<file path="src/rtl/fetch_ctrl.sv">
// Fetch-stage sequencer: owns the PC and the IF/ID register, picks the next
// fetch address (sequential, redirect, exception vector or hold) and
// registers the instruction returned by the asynchronous instruction memory.
module fetch_ctrl #(
    parameter logic [31:0] RESET_PC = 32'h0000_0000,
    parameter logic [31:0] EXC_VEC  = 32'h0000_0180
) (
    input  logic        clk,
    input  logic        rst,
    input  logic        stall_i,
    input  logic        redirect_i,
    input  logic [31:0] redirect_pc_i,
    input  logic        exc_i,
    input  logic        halt_i,
    input  logic [31:0] instr_i,
    output logic [29:0] pc_o,
    output logic        if_valid_o,
    output logic [31:0] if_instr_o,
    output logic [31:0] if_pc_add4_o,
    output logic        adel_o,
    output logic        halted_o,
    output logic [15:0] flush_cnt_o
);

    localparam int unsigned XLEN = 32;
    localparam int unsigned PCW  = 30;
    localparam int unsigned CNTW = 16;

    typedef enum logic [0:0] {
        ST_RUN  = 1'b0,
        ST_HALT = 1'b1
    } state_t;

    state_t            state_q, state_d;
    logic [PCW-1:0]    pc_d;
    logic              valid_d;
    logic [XLEN-1:0]   instr_d;
    logic [XLEN-1:0]   add4_d;
    logic              adel_d;
    logic              halted_d;
    logic [CNTW-1:0]   cnt_d;
    logic              flush;
    logic [PCW-1:0]    pc_inc;

    // 30-bit word increment wraps naturally at the top of the address space
    assign pc_inc = pc_o + PCW'(1);

    // State and pipeline register update with synchronous reset
    always_ff @(posedge clk) begin
        if (rst) begin
            state_q      <= ST_RUN;
            pc_o         <= RESET_PC[31:2];
            if_valid_o   <= 1'b0;
            if_instr_o   <= '0;
            if_pc_add4_o <= '0;
            adel_o       <= 1'b0;
            halted_o     <= 1'b0;
            flush_cnt_o  <= '0;
        end else begin
            state_q      <= state_d;
            pc_o         <= pc_d;
            if_valid_o   <= valid_d;
            if_instr_o   <= instr_d;
            if_pc_add4_o <= add4_d;
            adel_o       <= adel_d;
            halted_o     <= halted_d;
            flush_cnt_o  <= cnt_d;
        end
    end

    // Next-PC selection, IF/ID update, flush accounting and state transitions
    always_comb begin
        state_d  = state_q;
        pc_d     = pc_o;
        valid_d  = if_valid_o;
        instr_d  = if_instr_o;
        add4_d   = if_pc_add4_o;
        adel_d   = 1'b0;
        halted_d = halted_o;
        cnt_d    = flush_cnt_o;
        flush    = 1'b0;

        case (state_q)
            ST_RUN: begin
                if (exc_i) begin
                    pc_d  = EXC_VEC[31:2];
                    flush = 1'b1;
                end else if (redirect_i) begin
                    // a redirect wins over stall: the stalled ID slot is wrong-path
                    if (redirect_pc_i[1:0] != 2'b00) begin
                        pc_d   = EXC_VEC[31:2];
                        adel_d = 1'b1;
                    end else begin
                        pc_d = redirect_pc_i[31:2];
                    end
                    flush = 1'b1;
                end else if (halt_i) begin
                    state_d  = ST_HALT;
                    halted_d = 1'b1;
                    flush    = 1'b1;
                end else if (stall_i) begin
                    pc_d = pc_o;
                end else begin
                    valid_d = 1'b1;
                    instr_d = instr_i;
                    add4_d  = {pc_inc, 2'b00};
                    pc_d    = pc_inc;
                end
            end
            ST_HALT: begin
                valid_d  = 1'b0;
                instr_d  = '0;
                halted_d = 1'b1;
            end
            default: begin
                state_d = ST_RUN;
            end
        endcase

        // squash IF/ID; only a real instruction counts as a flushed slot
        if (flush) begin
            valid_d = 1'b0;
            instr_d = '0;
            add4_d  = '0;
            if (if_valid_o && (flush_cnt_o != {CNTW{1'b1}})) begin
                cnt_d = flush_cnt_o + CNTW'(1);
            end
        end
    end

endmodule
</file>
<file path="config.mk">
export PLATFORM = ihp-sg13g2
export DESIGN_NAME = fetch_ctrl
export DESIGN_NICKNAME = d
export VERILOG_FILES = /design/src/rtl/fetch_ctrl.sv
export SDC_FILE = /design/constraint.sdc
export NUM_CORES = 1
export LEC_CHECK = 0
export BUFFER_PORTS_ARGS = -buffer_cell sg13g2_buf_4
export CAP_MARGIN = 20
export CORE_MARGIN = 24
export CORE_UTILIZATION = 54
export CTS_CLUSTER_SIZE = 5
export DETAILED_ROUTE_END_ITERATION = 10
export PLACE_DENSITY = 0.9
export SLEW_MARGIN = 30
export SYNTH_ARGS = -nofsm -noshare
export SYNTH_HDL_FRONTEND = slang
export SYNTH_SLANG_ARGS = --single-unit
</file>
<file path="constraint.sdc">
create_clock -name clk -period 1.65 [get_ports clk]
set_input_delay 0.0825 -clock clk [delete_from_list [all_inputs] [get_ports clk]]
set_output_delay 0.0825 -clock clk [all_outputs]
set_load 0.02 [all_outputs]
</file>
<file path="ihp-sg13g2_excerpts/config.mk">
# From ihp-sg13g2/config.mk (excerpt)
# A value set with ?= is a default, which the design's own settings replace.
export DONT_USE_CELLS += \
sg13g2_lgcp_1 \
sg13g2_sighold \
sg13g2_slgcp_1 \
sg13g2_dfrbp_2
export IO_PLACER_V ?= Metal2
export IO_PLACER_H ?= Metal3
export MIN_ROUTING_LAYER    ?= Metal2
export MAX_ROUTING_LAYER    ?= Metal5
</file>
<file path="ihp-sg13g2_excerpts/tech.lef">
# From ihp-sg13g2/lef/sg13g2_tech.lef (excerpt)
LAYER Metal2
  TYPE ROUTING ;
  DIRECTION VERTICAL ;
  PITCH 0.48 ;
  WIDTH 0.20 ;
END Metal2
LAYER Metal3
  TYPE ROUTING ;
  DIRECTION HORIZONTAL ;
  PITCH 0.42 ;
  WIDTH 0.20 ;
END Metal3
LAYER Metal4
  TYPE ROUTING ;
  DIRECTION VERTICAL ;
  PITCH 0.48 ;
  WIDTH 0.20 ;
END Metal4
LAYER Metal5
  TYPE ROUTING ;
  DIRECTION HORIZONTAL ;
  PITCH 0.42 ;
  WIDTH 0.20 ;
END Metal5
# From ihp-sg13g2/lef/sg13g2_stdcell.lef (excerpt)
SITE CoreSite
  CLASS CORE ;
  SIZE 0.48 BY 3.78 ;
END CoreSite
</file>
<file path="ihp-sg13g2_excerpts/setRC.tcl">
# From ihp-sg13g2/setRC.tcl (excerpt)
# Resistance in kohm and capacitance in pF, per um of wire. Final timing uses extracted values instead.
set_layer_rc -layer Metal2 -resistance 2.53519E-03 -capacitance 1.69121E-04
set_layer_rc -layer Metal3 -resistance 1.54329E-03 -capacitance 1.82832E-04
set_layer_rc -layer Metal4 -resistance 6.31424E-04 -capacitance 1.66454E-04
set_layer_rc -layer Metal5 -resistance 6.84051E-04 -capacitance 8.57431E-05
set_wire_rc -signal -resistance 2.07259E-03 -capacitance 1.73072E-04
set_wire_rc -clock -resistance 2.48603E-03 -capacitance 1.44812E-04
</file>
<file path="ihp-sg13g2_excerpts/cells.lib">
/* Parts of the Liberty data used for synthesis and timing (excerpt, values as in the source).
   Cells: for some kinds of gate, the type with the most instances after synthesis of run 1. It also
   covers part of the worst setup path after synthesis of run 1. Some of that path's arcs have their
   delay table, in full. The other tables are samples, cut to their first index points. Other cells,
   attributes and tables are omitted. */
/* ihp-sg13g2/lib/sg13g2_stdcell_typ_1p20V_25C.lib */
library (sg13g2_stdcell_typ_1p20V_25C) {
  delay_model : table_lookup;
  capacitive_load_unit (1,pf);
  leakage_power_unit : "1pW";
  time_unit : "1ns";
  voltage_unit : "1V";
  nom_temperature : 25;
  nom_voltage : 1.2;
  operating_conditions (sg13g2_stdcell_typ_1p20V_25C) {
    process : 1;
    temperature : 25;
    voltage : 1.2;
  }
  lu_table_template (TIMING_DELAY_7x7ds1) {
    variable_1 : input_net_transition;
    variable_2 : total_output_net_capacitance;
  }
  power_lut_template (passive_POWER_7x1ds1) {
    variable_1 : input_transition_time;
  }
  cell (sg13g2_a21oi_1) {
    area : 9.072;
    cell_leakage_power : 114.477;
    pin (Y) {
      direction : "output";
      function : "!((A1*A2)+B1)";
      max_capacitance : 0.3;
    }
    pin (A1) {
      direction : "input";
      capacitance : 0.00301392;
    }
    pin (A2) {
      direction : "input";
      capacitance : 0.00304949;
    }
    pin (B1) {
      direction : "input";
      capacitance : 0.00287829;
    }
  }
  cell (sg13g2_buf_1) {
    area : 7.2576;
    cell_leakage_power : 110.317;
    pin (X) {
      direction : "output";
      function : "A";
      max_capacitance : 0.3;
    }
    pin (A) {
      direction : "input";
      capacitance : 0.00226339;
    }
  }
  cell (sg13g2_buf_16) {
    area : 45.36;
    pin (X) {
      direction : "output";
      function : "A";
      max_capacitance : 4.8;
      timing () {
        related_pin : "A";
        timing_sense : positive_unate;
        timing_type : combinational;
        cell_rise (TIMING_DELAY_7x7ds1) {
          index_1 ("0.0186, 0.0966, 0.174, 0.3294, 0.6408, 1.263, 2.5074");
          index_2 ("0.001, 0.3744, 0.624, 1.0368, 1.728, 2.88, 4.8");
          values ( \
            "0.0559696, 0.129942, 0.174003, 0.246122, 0.366899, 0.567565, 0.901839", \
            "0.09361, 0.168776, 0.212744, 0.284899, 0.405533, 0.606663, 0.940961", \
            "0.118026, 0.195208, 0.238981, 0.311206, 0.431669, 0.632459, 0.966917", \
            "0.153532, 0.234971, 0.278392, 0.350112, 0.470125, 0.670778, 1.00496", \
            "0.20233, 0.294003, 0.336776, 0.408536, 0.527923, 0.72739, 1.06152", \
            "0.267844, 0.375442, 0.419163, 0.490642, 0.60992, 0.808407, 1.14129", \
            "0.357741, 0.487835, 0.534002, 0.609052, 0.728364, 0.926306, 1.25873" \
          );
        }
      }
    }
    pin (A) {
      direction : "input";
      capacitance : 0.0170499;
    }
  }
  cell (sg13g2_dfrbpq_1) {
    area : 48.9888;
    cell_leakage_power : 510.516;
    pin (Q) {
      direction : "output";
      function : "IQ";
      max_capacitance : 0.3;
      timing () {
        related_pin : "CLK";
        timing_sense : non_unate;
        timing_type : rising_edge;
        cell_rise (TIMING_DELAY_7x7ds1) {
          index_1 ("0.0186, 0.0966, 0.174, 0.3294, 0.6408, 1.263, 2.5074");
          index_2 ("0.001, 0.0234, 0.039, 0.0648, 0.108, 0.18, 0.3");
          values ( \
            "0.156312, 0.221556, 0.264872, 0.336742, 0.456284, 0.655461, 0.98727", \
            "0.193883, 0.259702, 0.303134, 0.374646, 0.494267, 0.693571, 1.02603", \
            "0.219552, 0.28525, 0.328671, 0.400172, 0.519756, 0.718981, 1.05283", \
            "0.258003, 0.323679, 0.367198, 0.438686, 0.558207, 0.75734, 1.0894", \
            "0.313349, 0.378983, 0.422406, 0.494019, 0.613563, 0.812697, 1.14462", \
            "0.389671, 0.455303, 0.498808, 0.570266, 0.689911, 0.889149, 1.22102", \
            "0.492522, 0.55849, 0.601935, 0.673454, 0.793027, 0.992345, 1.32417" \
          );
        }
      }
    }
    pin (CLK) {
      direction : "input";
      capacitance : 0.00276968;
      internal_power () {
        rise_power (passive_POWER_7x1ds1) {
          index_1 ("0.0186, 0.0966, 0.174");
          values ( \
            "0.0110468, 0.0106605, 0.0106869" \
          );
        }
      }
    }
    pin (D) {
      direction : "input";
      capacitance : 0.00141962;
    }
    pin (RESET_B) {
      direction : "input";
      capacitance : 0.00508666;
    }
    ff (IQ,IQN) {
      clear : "RESET_B'";
      clocked_on : "CLK";
      next_state : "D";
    }
  }
  cell (sg13g2_nand4_1) {
    area : 10.8864;
    pin (Y) {
      direction : "output";
      function : "!(A*B*C*D)";
      max_capacitance : 0.3;
      timing () {
        related_pin : "A";
        timing_sense : negative_unate;
        timing_type : combinational;
        cell_fall (TIMING_DELAY_7x7ds1) {
          index_1 ("0.0186, 0.0966, 0.174, 0.3294, 0.6408, 1.263, 2.5074");
          index_2 ("0.001, 0.0234, 0.039, 0.0648, 0.108, 0.18, 0.3");
          values ( \
            "0.0571422, 0.23621, 0.358715, 0.560983, 0.899797, 1.46363, 2.40448", \
            "0.0832838, 0.269501, 0.392465, 0.595222, 0.934148, 1.49842, 2.43911", \
            "0.101703, 0.302745, 0.426483, 0.629321, 0.968394, 1.53301, 2.47339", \
            "0.128065, 0.362824, 0.492718, 0.69756, 1.03638, 1.60097, 2.54196", \
            "0.166688, 0.458366, 0.607765, 0.829731, 1.17673, 1.74079, 2.68016", \
            "0.222943, 0.598115, 0.783269, 1.04512, 1.43144, 2.02012, 2.9652", \
            "0.306275, 0.798252, 1.03454, 1.36326, 1.83016, 2.50546, 3.51282" \
          );
        }
      }
    }
    pin (A) {
      direction : "input";
      capacitance : 0.00287103;
    }
    pin (B) {
      direction : "input";
      capacitance : 0.00301034;
    }
    pin (C) {
      direction : "input";
      capacitance : 0.00302907;
    }
    pin (D) {
      direction : "input";
      capacitance : 0.00299934;
    }
  }
  cell (sg13g2_nor2_1) {
    area : 7.2576;
    cell_leakage_power : 82.9235;
    pin (Y) {
      direction : "output";
      function : "!(A+B)";
      max_capacitance : 0.3;
    }
    pin (A) {
      direction : "input";
      capacitance : 0.00304068;
    }
    pin (B) {
      direction : "input";
      capacitance : 0.00291906;
    }
  }
  cell (sg13g2_o21ai_1) {
    area : 9.072;
    cell_leakage_power : 126.64;
    pin (Y) {
      direction : "output";
      function : "!((A1+A2)*B1)";
      max_capacitance : 0.3;
    }
    pin (A1) {
      direction : "input";
      capacitance : 0.00337155;
    }
    pin (A2) {
      direction : "input";
      capacitance : 0.0033406;
    }
    pin (B1) {
      direction : "input";
      capacitance : 0.00320963;
    }
  }
}
</file>
# Yosys cells after proc, flatten, opt, wreduce, memory -nomap -nowiden
# Cells that the tools add are included.
# W data, S select, Z words.
# word_totals
word_cells,59
regBits,112
output_inout_bits,113
in_bits,70
# classes
n_bitwise,5
add_sub_neg,2
reduce_logical,9
muxes,27
eq_ne,8
# ops
operator,count
$mux W30,5
$mux W32,4
$pmux W32 S2,1
$add A30 B1 Y30 const B,1
$add A16 B1 Y16 const B,1
$ne A16 B16 Y1 const B,1
$mux W1,15
$ne A2 B2 Y1 const B,5
$reduce_and A3 Y1,2
$not A1 Y1,5
$reduce_and A5 Y1,1
$pmux W1 S2,2
$reduce_and A4 Y1,1
$reduce_or A4 Y1,1
$ne A3 B1 Y1 const B,1
$ne A3 B3 Y1 const B,1
$reduce_and A2 Y1,1
$reduce_bool A2 Y1,1
$reduce_or A2 Y1,1
$logic_and A1 B1 Y1,1

# Depth between registers and ports, before layout
# Gate-level depths: netlist of run 1.
# logic_depth
ltp_word,5
depth_mapped,8
depth_no_buf,5

# Worst setup path before layout of run 1
# No wires, ideal clock.
# synth_path
path_kind,register -> register
from,register pc_o[0]
to,register pc_o[17]
path_stages_with_launch,8
setup_time_ps,119
required_ps,1531
n_path_buf,2
arrival_time_ps,1320
slack_ps,211
period_less_slack_ps,1439
cell_sequence,dfrbpq_1 -> buf_16 -> nand4_1 -> buf_4 -> nor4_2 -> nand4_1 -> or4_1 -> nand3_1
# synth_via
elab_chain_len,5
# synth_rtl
item,line_no,rtl
"start, declared",16,"output logic [29:0] pc_o,"
"start signal, assigned",52,pc_o <= RESET_PC[31:2];
"start signal, assigned",61,pc_o <= pc_d;
$add A30 B1 Y30,46,assign pc_inc = pc_o + PCW'(1);
$mux W30,101,end else if (stall_i) begin
$mux W30,97,end else if (halt_i) begin
$mux W30,88,end else if (redirect_i) begin
$mux W30,85,if (exc_i) begin
# No other way between the ends. The select of a mux whose other input is x is not followed.
# A chain may end at the register's enable or synchronous reset.

# Final worst setup path of run 1
# layout_path
from,register pc_o[8]
to,register pc_o[29]
# The elaborated chain is that of the path after synthesis.

# The excerpt's cells in the synthesized netlist of run 1
# synth_cells_by_type
cell_type,count,total_area_um2
dfrbpq_1,112,5486.7
nor2_1,90,653.2
o21ai_1,56,508.0
buf_1,52,377.4
a21oi_1,48,435.5
nand4_1,27,293.9
buf_16,1,45.4
types not in the excerpt (28),283,3055.8
all cells,669,10855.9

# Worst setup path after synthesis of run 1, arc by arc
# No wires, ideal clock.
# synth_path_start
path_kind,register -> register
launch_clk_at_ns,0.0000
# synth_arcs
cell_type,arc,edges,in_slew_ns,load_cap_pF,cell_delay_ns,out_arrival_ns
dfrbpq_1,CLK to Q,rise to rise,0.0000,0.0373,0.2511,0.2511
buf_16,A to X,rise to rise,0.1589,0.0252,0.1182,0.3694
nand4_1,A to Y,rise to fall,0.0271,0.0036,0.0804,0.4498
buf_4,A to X,fall to fall,0.0882,0.0198,0.1090,0.5588
nor4_2,A to Y,fall to rise,0.0322,0.0300,0.2899,0.8487
nand4_1,C to Y,rise to fall,0.3108,0.0102,0.2320,1.0806
or4_1,D to X,fall to fall,0.1709,0.0029,0.1968,1.2775
nand3_1,C to Y,fall to rise,0.0433,0.0014,0.0422,1.3197
# synth_capture
arrival_time_ns,1.3197
required_ns,1.5307
slack_ns,0.2110

==> results of run 1 <==
## how the worst max path moves through the flow
stage | start | endpoint | slack [ps] | cells past startpoint
2_1_floorplan | pc_o[0] | pc_o[17] | 210 | 7
3_3_place_gp | pc_o[1] | pc_o[17] | 210 | 7
3_5_place_dp | pc_o[1] | pc_o[17] | 170 | 7
4_1_cts | pc_o[1] | pc_o[17] | 70 | 7
5_1_grt | pc_o[1] | pc_o[17] | -3 | 7
6_report | pc_o[8] | pc_o[29] | 90 | 6
## critical path, delay by kind of cell, from the launching register on
| family | cells | cell delay [ps] |
|---|---|---|
| AO/OA/AOI/OAI | 2 | 360 |
| buffers and inverters | 1 | 180 |
| flip-flops | 1 | 310 |
| AND/OR/NAND/NOR | 3 | 570 |
## layout make-up
class                   instances  area (um2)  share of cell area, %
inverters                      13       70.76                 0.4500
flip-flops and latches        112        5487                  34.89
multi-input cells             473        4683                  29.78
clock buffers                  17       749.3                  4.765
repair buffers                297        3908                  24.85
tie cells                     114       827.4                  5.261
## power breakdown
part           internal, mW  switching [mW]
Sequential             3.72          0.0276
Clock                  1.45           0.769
Combinational         0.231           0.267
## state kept, by name, summed over array words and instances (netlist names)
| name | count |
|---|---|
| pc_o | 30 |
| adel_o | 1 |
| if_valid_o | 1 |
| if_instr_o | 32 |
| halted_o | 1 |
| state_q | 1 |
| flush_cnt_o | 16 |
| if_pc_add4_o | 30 |
## synth_stat cells, drive strengths merged
| cell | n |
|---|---|
| nand2 | 27 |
| or3 | 5 |
| or4 | 1 |
| xnor2 | 18 |
| and3 | 12 |
| nor3 | 23 |
| dfrbpq | 112 |
| nor2 | 90 |
| xor2 | 19 |
| a22oi | 40 |
| a221oi | 11 |
| a21oi | 49 |
| inv | 13 |
| nand4 | 27 |
| tiehi | 1 |
| and2 | 18 |
| mux2 | 4 |
| or2 | 3 |
| tielo | 1 |
| a21o | 11 |
| nand3b | 3 |
| nor4 | 6 |
| nand3 | 28 |
| buf | 69 |
| nand2b | 9 |
| nor2b | 9 |
| o21ai | 56 |
| and4 | 4 |
## repair_timing
| action | CTS | global route |
|---|---|---|
| gates resized for setup | 0 | 2 |
| hold buffers | 38 | 1 |
| setup buffers | 0 | 1 |
| endpoints found under the hold margin | 38 | 1 |
| setup endpoints to repair | 0 | 7 |
## kinds of logic (layout without fill, tap and decap cells)
logic type	count (synthesis)	after routing	synth area share, %
compound gates	167	167	15.58
xor+xnor	37	37	4.947
buf+inv	82	327	6.201
flops	112	112	50.54
mux	4	4	0.6685
other cells	2	114	0.1337
simple gates	265	265	21.93
## metal layers
layer   global-route usage [%]  up-vias  part of all wire (%)
Metal1                       -     3039                     -
Metal2                   31.48     3055                    53
Metal3                   15.66      373                    39
Metal4                   1.341        3                   8.3
Metal5                       0        -                 0.056
## per-stage QoR
| step | instance area (um2) | setup slack [ps] | utilization [%] | instances | setup TNS, ps |
|---|---|---|---|---|---|
| 2_1_floorplan | 11670 | 211.0 | - | 781 | 0 |
| 3_3_place_gp | 14330 | 212.2 | 74.36 | 969 | 0 |
| 3_5_place_dp | 14330 | 172.0 | 74.36 | 969 | 0 |
| 4_1_cts | 15700 | 71.15 | 81.47 | 1024 | 0 |
| 5_1_grt | 15730 | -3.010 | 81.61 | 1026 | -3.010 |
| 6_report | 15730 | 87.44 | 81.61 | 1026 | 0 |
==> run metrics, run 1 <==
status=finished, violations left; failing checks=fanout limit; final wirelength=roughly 32 mm; initial antenna violation count=0; antenna-violating nets left=0; Pleak=about 360 nW; first-pass GRT wire length=between 40 and 50 mm; root buf cell=buf_8; tap cell count=0; Congestion Overflow GR=0; Max Cap Viol=0; #FFs+latches synth=between 100 and 150; crit-path cells=nand3_1, nor4_1, buf_2, nand4_1, a21o_1, a221oi_1; CTS tree=built; clock skew=10.53 ps; Final period util=94.70%; largest net degree at the start of global routing=17; critical path's slowest cell=dfrbpq_1; Metal4 WL post-DR=2.670 mm; R2R Path End=pc_o[29]; DP HPWL=between 20 and 25 mm; clk slew on worst S/H paths=30 ps; startpoint types=flip-flop; area of the die=36020 um2; clk buf depth=2; GRT Resource Usage Total=approximately an eighth; critical path arrival=1710 ps; number of remaining DRC errors=0; WHS Path Cells=3; port bufs=180; Hold Crit Start=redirect_pc_i[15]; max incr delay on CP=310 ps; Tot Pwr=roughly 6.5 mW; initial core utilization=a little under three fifths; endpoints failing hold=0; Synth top area share=just over 50%; Mean Syn Cell Area=16.23 um2; Yosys warning total=1; die height=around 190 um; count of final setup violators=0; max-fanout violation count=1; Yosys cell types=35; Syn-to-layout area delta=44.84%; CP max FO=8; Initial DRT Pass Iterations=4; pwr/cell area=about 410 nW/um2; Antenna Cells=0; share of layout cells above drive strength 1=between 20% and 30%; area leader, netlist=dfrbpq_1; most common cell after layout, fill and taps aside=buf_4; critical path class=flip-flop to flip-flop; WL per Instance=~31 um; max_slew headroom=around 83%; Die Wd=about 190 um; register area share after synthesis=between 50% and 60%; synthesized cell area=10860 um2; synth top area cells=dfrbpq_1 (51%), nor2_1 (6.0%), o21ai_1 (4.7%); reg2reg start=pc_o[8]; row count=36; crit end category=flip-flop; routed vias=around 6500; Synth Instances=around 670; Top Ports=183; Metal2 WL=17.10 mm; R2R setup slack=approximately 87 ps; min-delay worst type=input port to flip-flop; minimum clock period=between 1500 and 2000 ps; gpl congestion=between 0.5 and 0.6; # clock sinks=~110; Fin Hold WS=19.60 ps; Core ar.=between 15000 and 20000 um2; Metal3 routed WL=12.48 mm; pins over their slew limit=0; fmax=roughly 640 MHz; Worst Tran Pin Value=approximately 430 ps; Worst Hold End=pc_o[13]; required time of the worst setup path=1800 ps; First DRT Iteration DRCs=between 400 and 500; vias in the first global route=6183; Nets=~1100; largest vdd supply drop=about 7000 uV; htree depth=4; vias per cell=6.306; Worst-Skew Late Latency=about 300 ps; total CTS buffers=17; commonest cells after routing, fill and taps aside=buf_4 (182), dfrbpq_1 (112), tiehi (112); R2R depth=6; filler cell count=708
(Power assumes the default switching activity.)
==> run 2, diff against run 1 <==
Clock period 1.65 ns to 1.6 ns, I/O delays scaled along.
==> run 2 against run 1 <==
Effect of this change:
- sequential power increased by 3%
- critical path depth unchanged
- final cell count increased by 1.9%
- count of clock-buffer cells in the layout unchanged
- highest routed layer unchanged
- the run still ends with fanout limit unresolved
- non-clock buffer count increased by 20
- largest cell class unchanged
- global-route usage decreased by 0.22 points
- critical path type unchanged
- largest power group unchanged
==> run metrics, run 2 (synthesis gave the netlist of run 1 again) <==
dpl cells=987 (+1.9%); initial core utilization=56.35% (unchanged); total CTS buffers=17 (unchanged); first-pass GRT wire length=46.27 mm (-1.5%); sequential cell area=5489 um2 (about the same); routed vias=6471 (+0.015%); failing checks=fanout limit; Pleak=358.3 nW (-1.2%); vias per cell=6.186 (-1.9%); highest metal used=Metal5; minimum clock period=1505 ps (-57.71 ps); Tot Pwr=6.680 mW (+3.4%); most common cell after layout, fill and taps aside=buf_4; root buf cell=buf_8; Metal2 WL=16.73 mm (-2.2%); max_slew headroom=78.41% (-4.6 points); number of remaining DRC errors=0 (unchanged); required time of the worst setup path=1750 ps (-50 ps); max incr delay on CP=300 ps (about the same); area of the die=36020 um2 (unchanged); Largest regs=if_instr_o (32), if_pc_add4_o (30), pc_o (30); Nets=1118 (+1.8%); Syn-to-layout area delta=46.64%; commonest cells after routing, fill and taps aside=buf_4 (180), tiehi (112), dfrbpq_1 (111); die height=189.8 um (unchanged); Initial DRT Pass Iterations=5 (+1); htree depth=4 (unchanged); Worst-Skew Late Latency=310 ps (about the same); WL per Instance=30.03 um (-4.5%); Die Wd=189.8 um (unchanged); final wirelength=31.41 mm (-2.7%); Fin Hold WS=26.90 ps (+7.301 ps); placed inst area=14460 um2 (+0.94%); # clock sinks=112 (unchanged); Antenna Cells=0 (unchanged); Core ar.=19270 um2 (unchanged); filler cell count=666 (-5.9%); pins over their slew limit=0 (unchanged); Metal4 WL post-DR=2.412 mm (-9.7%); antenna-violating nets left=0 (unchanged); PnR worst setup slack=95.16 ps (+7.712 ps); fmax=664.5 MHz (+3.8%); min-delay worst type=input port to flip-flop; Worst Tran Pin Value=541.4 ps (+115.1 ps); Congestion Overflow GR=0 (unchanged); max reg flops=32 (unchanged); clk slew on worst S/H paths=30 ps (about the same); critical path arrival=1660 ps (-50 ps); tap cell count=0 (unchanged); max-fanout violation count=1 (unchanged); clock skew=23.04 ps (+12.51 ps); GRT Resource Usage Total=11.41% (-0.22 points); share of layout cells above drive strength 1=20.94% (+0.079 points); status=finished, violations left; crit end category=flip-flop; CTS tree=built; largest net degree at the start of global routing=17 (unchanged); Max Cap Viol=0 (unchanged); worst slack at placement=77.95 ps (-94.03 ps); port bufs=180 (unchanged); area of the multi-input gates=4719 um2 (+0.77%); critical path class=flip-flop to flip-flop; CP max FO=8 (unchanged); endpoints failing hold=0 (unchanged); Top Ports=183 (unchanged); Metal3 routed WL=12.22 mm (-2.0%); Post-Layout Cell Count=1046 (+1.9%); post-route cell area=15920 um2 (+1.2%); Final period util=94.05% (-0.65 points); vias in the first global route=6255 (+1.2%); Biggest register=if_instr_o; largest vdd supply drop=6344 uV (-9.4%); crit-path cells=buf_1, and4_1, nand4_1, nor4_2, a221oi_1, o21ai_1; count of final setup violators=0 (unchanged); pwr/cell area=419.6 nW/um2 (+2.1%); clk buf depth=2 (unchanged); critical path's slowest cell=and4_1; startpoint types=flip-flop; gpl congestion=0.5495 (+2.3%); row count=36 (unchanged); initial antenna violation count=0 (unchanged); DP HPWL=22.76 mm (+0.18%); First DRT Iteration DRCs=541 (+11%)
-- run 2: changes by cell type in the layout (fill, tap and decap cells not counted), sizes merged --
cell / delta
dlygate4sd3: +1
buf: +19
-- run 2: critical path, delay by kind of cell, from the launching register on --
family / cells / cell delay (ps)
AOI/OAI and AO/OA: 2 / 250
buffers and inverters: 1 / 170
DFF: 1 / 190
and+or+nand+nor: 3 / 750
-- run 2: through the flow --
step | utilization, % | TNS, ps
global route | 82.63 | -4.533
detailed placement | 75.06 | 0
CTS | 82.17 | 0
global placement | 75.06 | 0
floorplan | - | 0
finish | 82.63 | 0
-- run 2: timing repair --
action	CTS	global route
gates resized for setup	0	6
setup buffers	0	2
endpoints found under the hold margin	38	2
hold buffers	38	2
endpoints found under the setup margin	0	25
-- run 2: final cells by class --
class	count	area share, %
sequential	112	34.47
multi-input combinational	473	29.64
timing repair buffer	317	25.54
tie	114	5.197
clock buffer	17	4.707
inverter	13	0.4444
-- run 2: layer usage --
metal   track usage [%]  vias up
Metal5                0        -
Metal4           0.7506        6
Metal3            15.81      348
Metal2            30.87     3035
Metal1                -     3082
-- run 2: final timing paths --
path	startpoint	endpoint	slack [ps]	cells past startpoint
min reg2reg	flush_cnt_o[15]	flush_cnt_o[15]	310	2
min	redirect_pc_i[27]	pc_o[25]	30	3
max	pc_o[1]	pc_o[20]	100	6
max reg2reg	pc_o[1]	pc_o[20]	100	6
-- run 2: power by group --
part,internal [mW],switching (mW)
logic,0.244,0.270
registers,3.83,0.0263
clock network,1.50,0.809
total,5.57,1.11
==> run 3, diff against run 2 <==
Settings changed: RECOVER_POWER set to 50.
==> run 3 against run 2 <==
Effect of this change:
- sequential share of layout area up 1.8 points
- clock power about the same
- the run still ends with fanout limit unresolved
- global-route usage unchanged
- cell area down 4.9%
- utilization down 4.1 points
- register-to-register slack about the same
- critical path type unchanged
- setup slack better by 10 ps
- clock skew down 1.8 ps
- maximum frequency up 0.68%
==> run metrics, run 3 (synthesis gave the netlist of run 1 again) <==
Die Wd=189.8 um (unchanged); row count=36 (unchanged); pwr/cell area=440.4 nW/um2 (+5.0%); fmax=669.0 MHz (+0.68%); commonest cells after routing, fill and taps aside=buf_1 (192), tiehi (112), dfrbpq_1 (111); setup TNS=0 ps (unchanged); GRT Resource Usage Total=11.41% (unchanged); max_slew headroom=78.18% (-0.23 points); port bufs=180 (unchanged); clock skew=21.22 ps (-1.823 ps); Antenna Cells=0 (unchanged); largest vdd supply drop=6374 uV (+0.48%); die height=189.8 um (unchanged); clk slew on worst S/H paths=30 ps (about the same); gpl congestion=0.5495 (unchanged); Initial DRT Pass Iterations=4 (-1); vias per cell=6.234 (+0.77%); share of layout cells above drive strength 1=10.61% (-10 points); Biggest register=if_instr_o; initial core utilization=56.35% (unchanged); first-pass GRT wire length=46.27 mm (unchanged); tap cell count=0 (unchanged); Worst path top cell family by delay=simple AND/OR/NAND/NOR gates; final wirelength=31.46 mm (+0.18%); Top Ports=183 (unchanged); Congestion Overflow GR=0 (unchanged); R2R setup slack=110 ps (about the same); clk buf depth=2 (unchanged); Worst Tran Pin Value=547.2 ps (+5.846 ps); largest net degree at the start of global routing=17 (unchanged); crit end category=flip-flop; antenna-violating nets left=0 (unchanged); Final period util=93.42% (-0.63 points); count of final setup violators=0 (unchanged); WL per Instance=30.08 um (+0.18%); number of remaining DRC errors=0 (unchanged); crit-path cells=nand4_1, buf_1, nor4_2, nand4_1, a21o_1, a221oi_1; most frequent CP cell=nand4_1; failing checks=fanout limit; critical path's slowest cell=dfrbpq_1; DP HPWL=22.76 mm (unchanged); htree depth=4 (unchanged); filler cell count=738 (+11%); R2R Path End=pc_o[29]; Nets=1118 (unchanged); routed vias=6521 (+0.77%); total CTS buffers=17 (unchanged); Hold Crit Start=redirect_pc_i[27]; critical path class=flip-flop to flip-flop; R2R depth=6 (unchanged); max reg flops=32 (unchanged); initial antenna violation count=0 (unchanged); Syn-to-layout area delta=39.42%; most common cell after layout, fill and taps aside=buf_1; First DRT Iteration DRCs=474 (-12%); endpoints failing hold=0 (unchanged); max incr delay on CP=250 ps (-50 ps); Pleak=378.6 nW (+5.7%); Worst-Skew Late Latency=310 ps (about the same); Worst Hold End=pc_o[25]; vias in the first global route=6255 (unchanged); critical path arrival=1650 ps (about the same); area of the die=36020 um2 (unchanged); Max Cap Viol=0 (unchanged); status=finished, violations left; # clock sinks=112 (unchanged); minimum clock period=1495 ps (-10.13 ps); worst path bufs/invs=1 (unchanged); min-delay worst type=input port to flip-flop; required time of the worst setup path=1760 ps (about the same); max-fanout violation count=1 (unchanged); pins over their slew limit=0 (unchanged); Fin Hold WS=23.44 ps (-3.461 ps); Core ar.=19270 um2 (unchanged); root buf cell=buf_8; CTS tree=built; Largest regs=if_instr_o (32), if_pc_add4_o (30), pc_o (30); startpoint types=flip-flop; WHS Path Cells=3 (unchanged); CP max FO=5 (-3); reg2reg start=pc_o[3]
-- run 3: cell types whose count changed in the layout (fill, tap and decap cells not counted) --
cell   previous run  this run
buf_4           180        72
buf_1            84       192
-- run 3: report_power, final --
part	total [mW]	internal (mW)	switching [mW]
clock network	2.31	1.50	0.816
registers	3.86	3.83	0.0255
logic	0.495	0.225	0.270
total	6.67	5.56	1.11
-- run 3: worst register-to-register path: cells and delay by family, from the launching register on --
family | cells | stage delay (ps)
and+or+nand+nor | 3 | 610
AOI/OAI and AO/OA | 2 | 310
DFF | 1 | 250
buffers and inverters | 1 | 180
-- run 3: per-stage QoR --
| step | utilization (%) | power (mW) | area, um2 | setup slack [ps] | cells |
|---|---|---|---|---|---|
| 6_report | 78.56 | 6.667 | 15140 | 105.3 | 1046 |
| 5_1_grt | 78.56 | 6.826 | 15140 | -3.837 | 1046 |
| 4_1_cts | 82.17 | 6.666 | 15830 | 34.35 | 1042 |
| 3_5_place_dp | 75.06 | 4.318 | 14460 | 77.95 | 987 |
| 3_3_place_gp | 75.06 | 4.309 | 14460 | 151.4 | 987 |
| 2_1_floorplan | - | 4.102 | 11670 | 161.0 | 781 |
-- run 3: how the worst max path moves through the flow --
| stage | cells after the start | start | slack, ps | endpoint |
|---|---|---|---|---|
| detailed placement | 6 | pc_o[7] | 80 | pc_o[29] |
| finish | 6 | pc_o[3] | 110 | pc_o[29] |
| global route | 7 | pc_o[14] | -4 | pc_o[27] |
| floorplan | 7 | pc_o[0] | 160 | pc_o[17] |
| CTS | 6 | pc_o[7] | 30 | if_pc_add4_o[25] |
| global placement | 6 | pc_o[7] | 150 | pc_o[29] |
-- run 3: final cells by class --
type,count,area [um2],share of cell area (%)
repair buffers,317,3282,21.68
multi-input cells,473,4719,31.18
clock buffers,17,749.3,4.950
inverters,13,70.76,0.4675
flip-flops and latches,112,5489,36.26
tie cells,114,827.4,5.466
-- run 3: layer usage --
metal   vias to the layer above  share of wire (%)  global-route usage (%)  wire [um]
Metal1                     3084                  -                       -          -
Metal2                     3076                 53                   30.87      16680
Metal3                      352                 39                   15.81      12280
Metal4                        9                7.7                  0.7506       2430
Metal5                        -               0.23                       0         73
-- run 3: repair_timing --
item	in CTS	in global routing
resized for setup	0	6
endpoints found under the hold margin	38	2
setup buffers	0	2
hold buffers	38	2
setup endpoints to repair	0	25
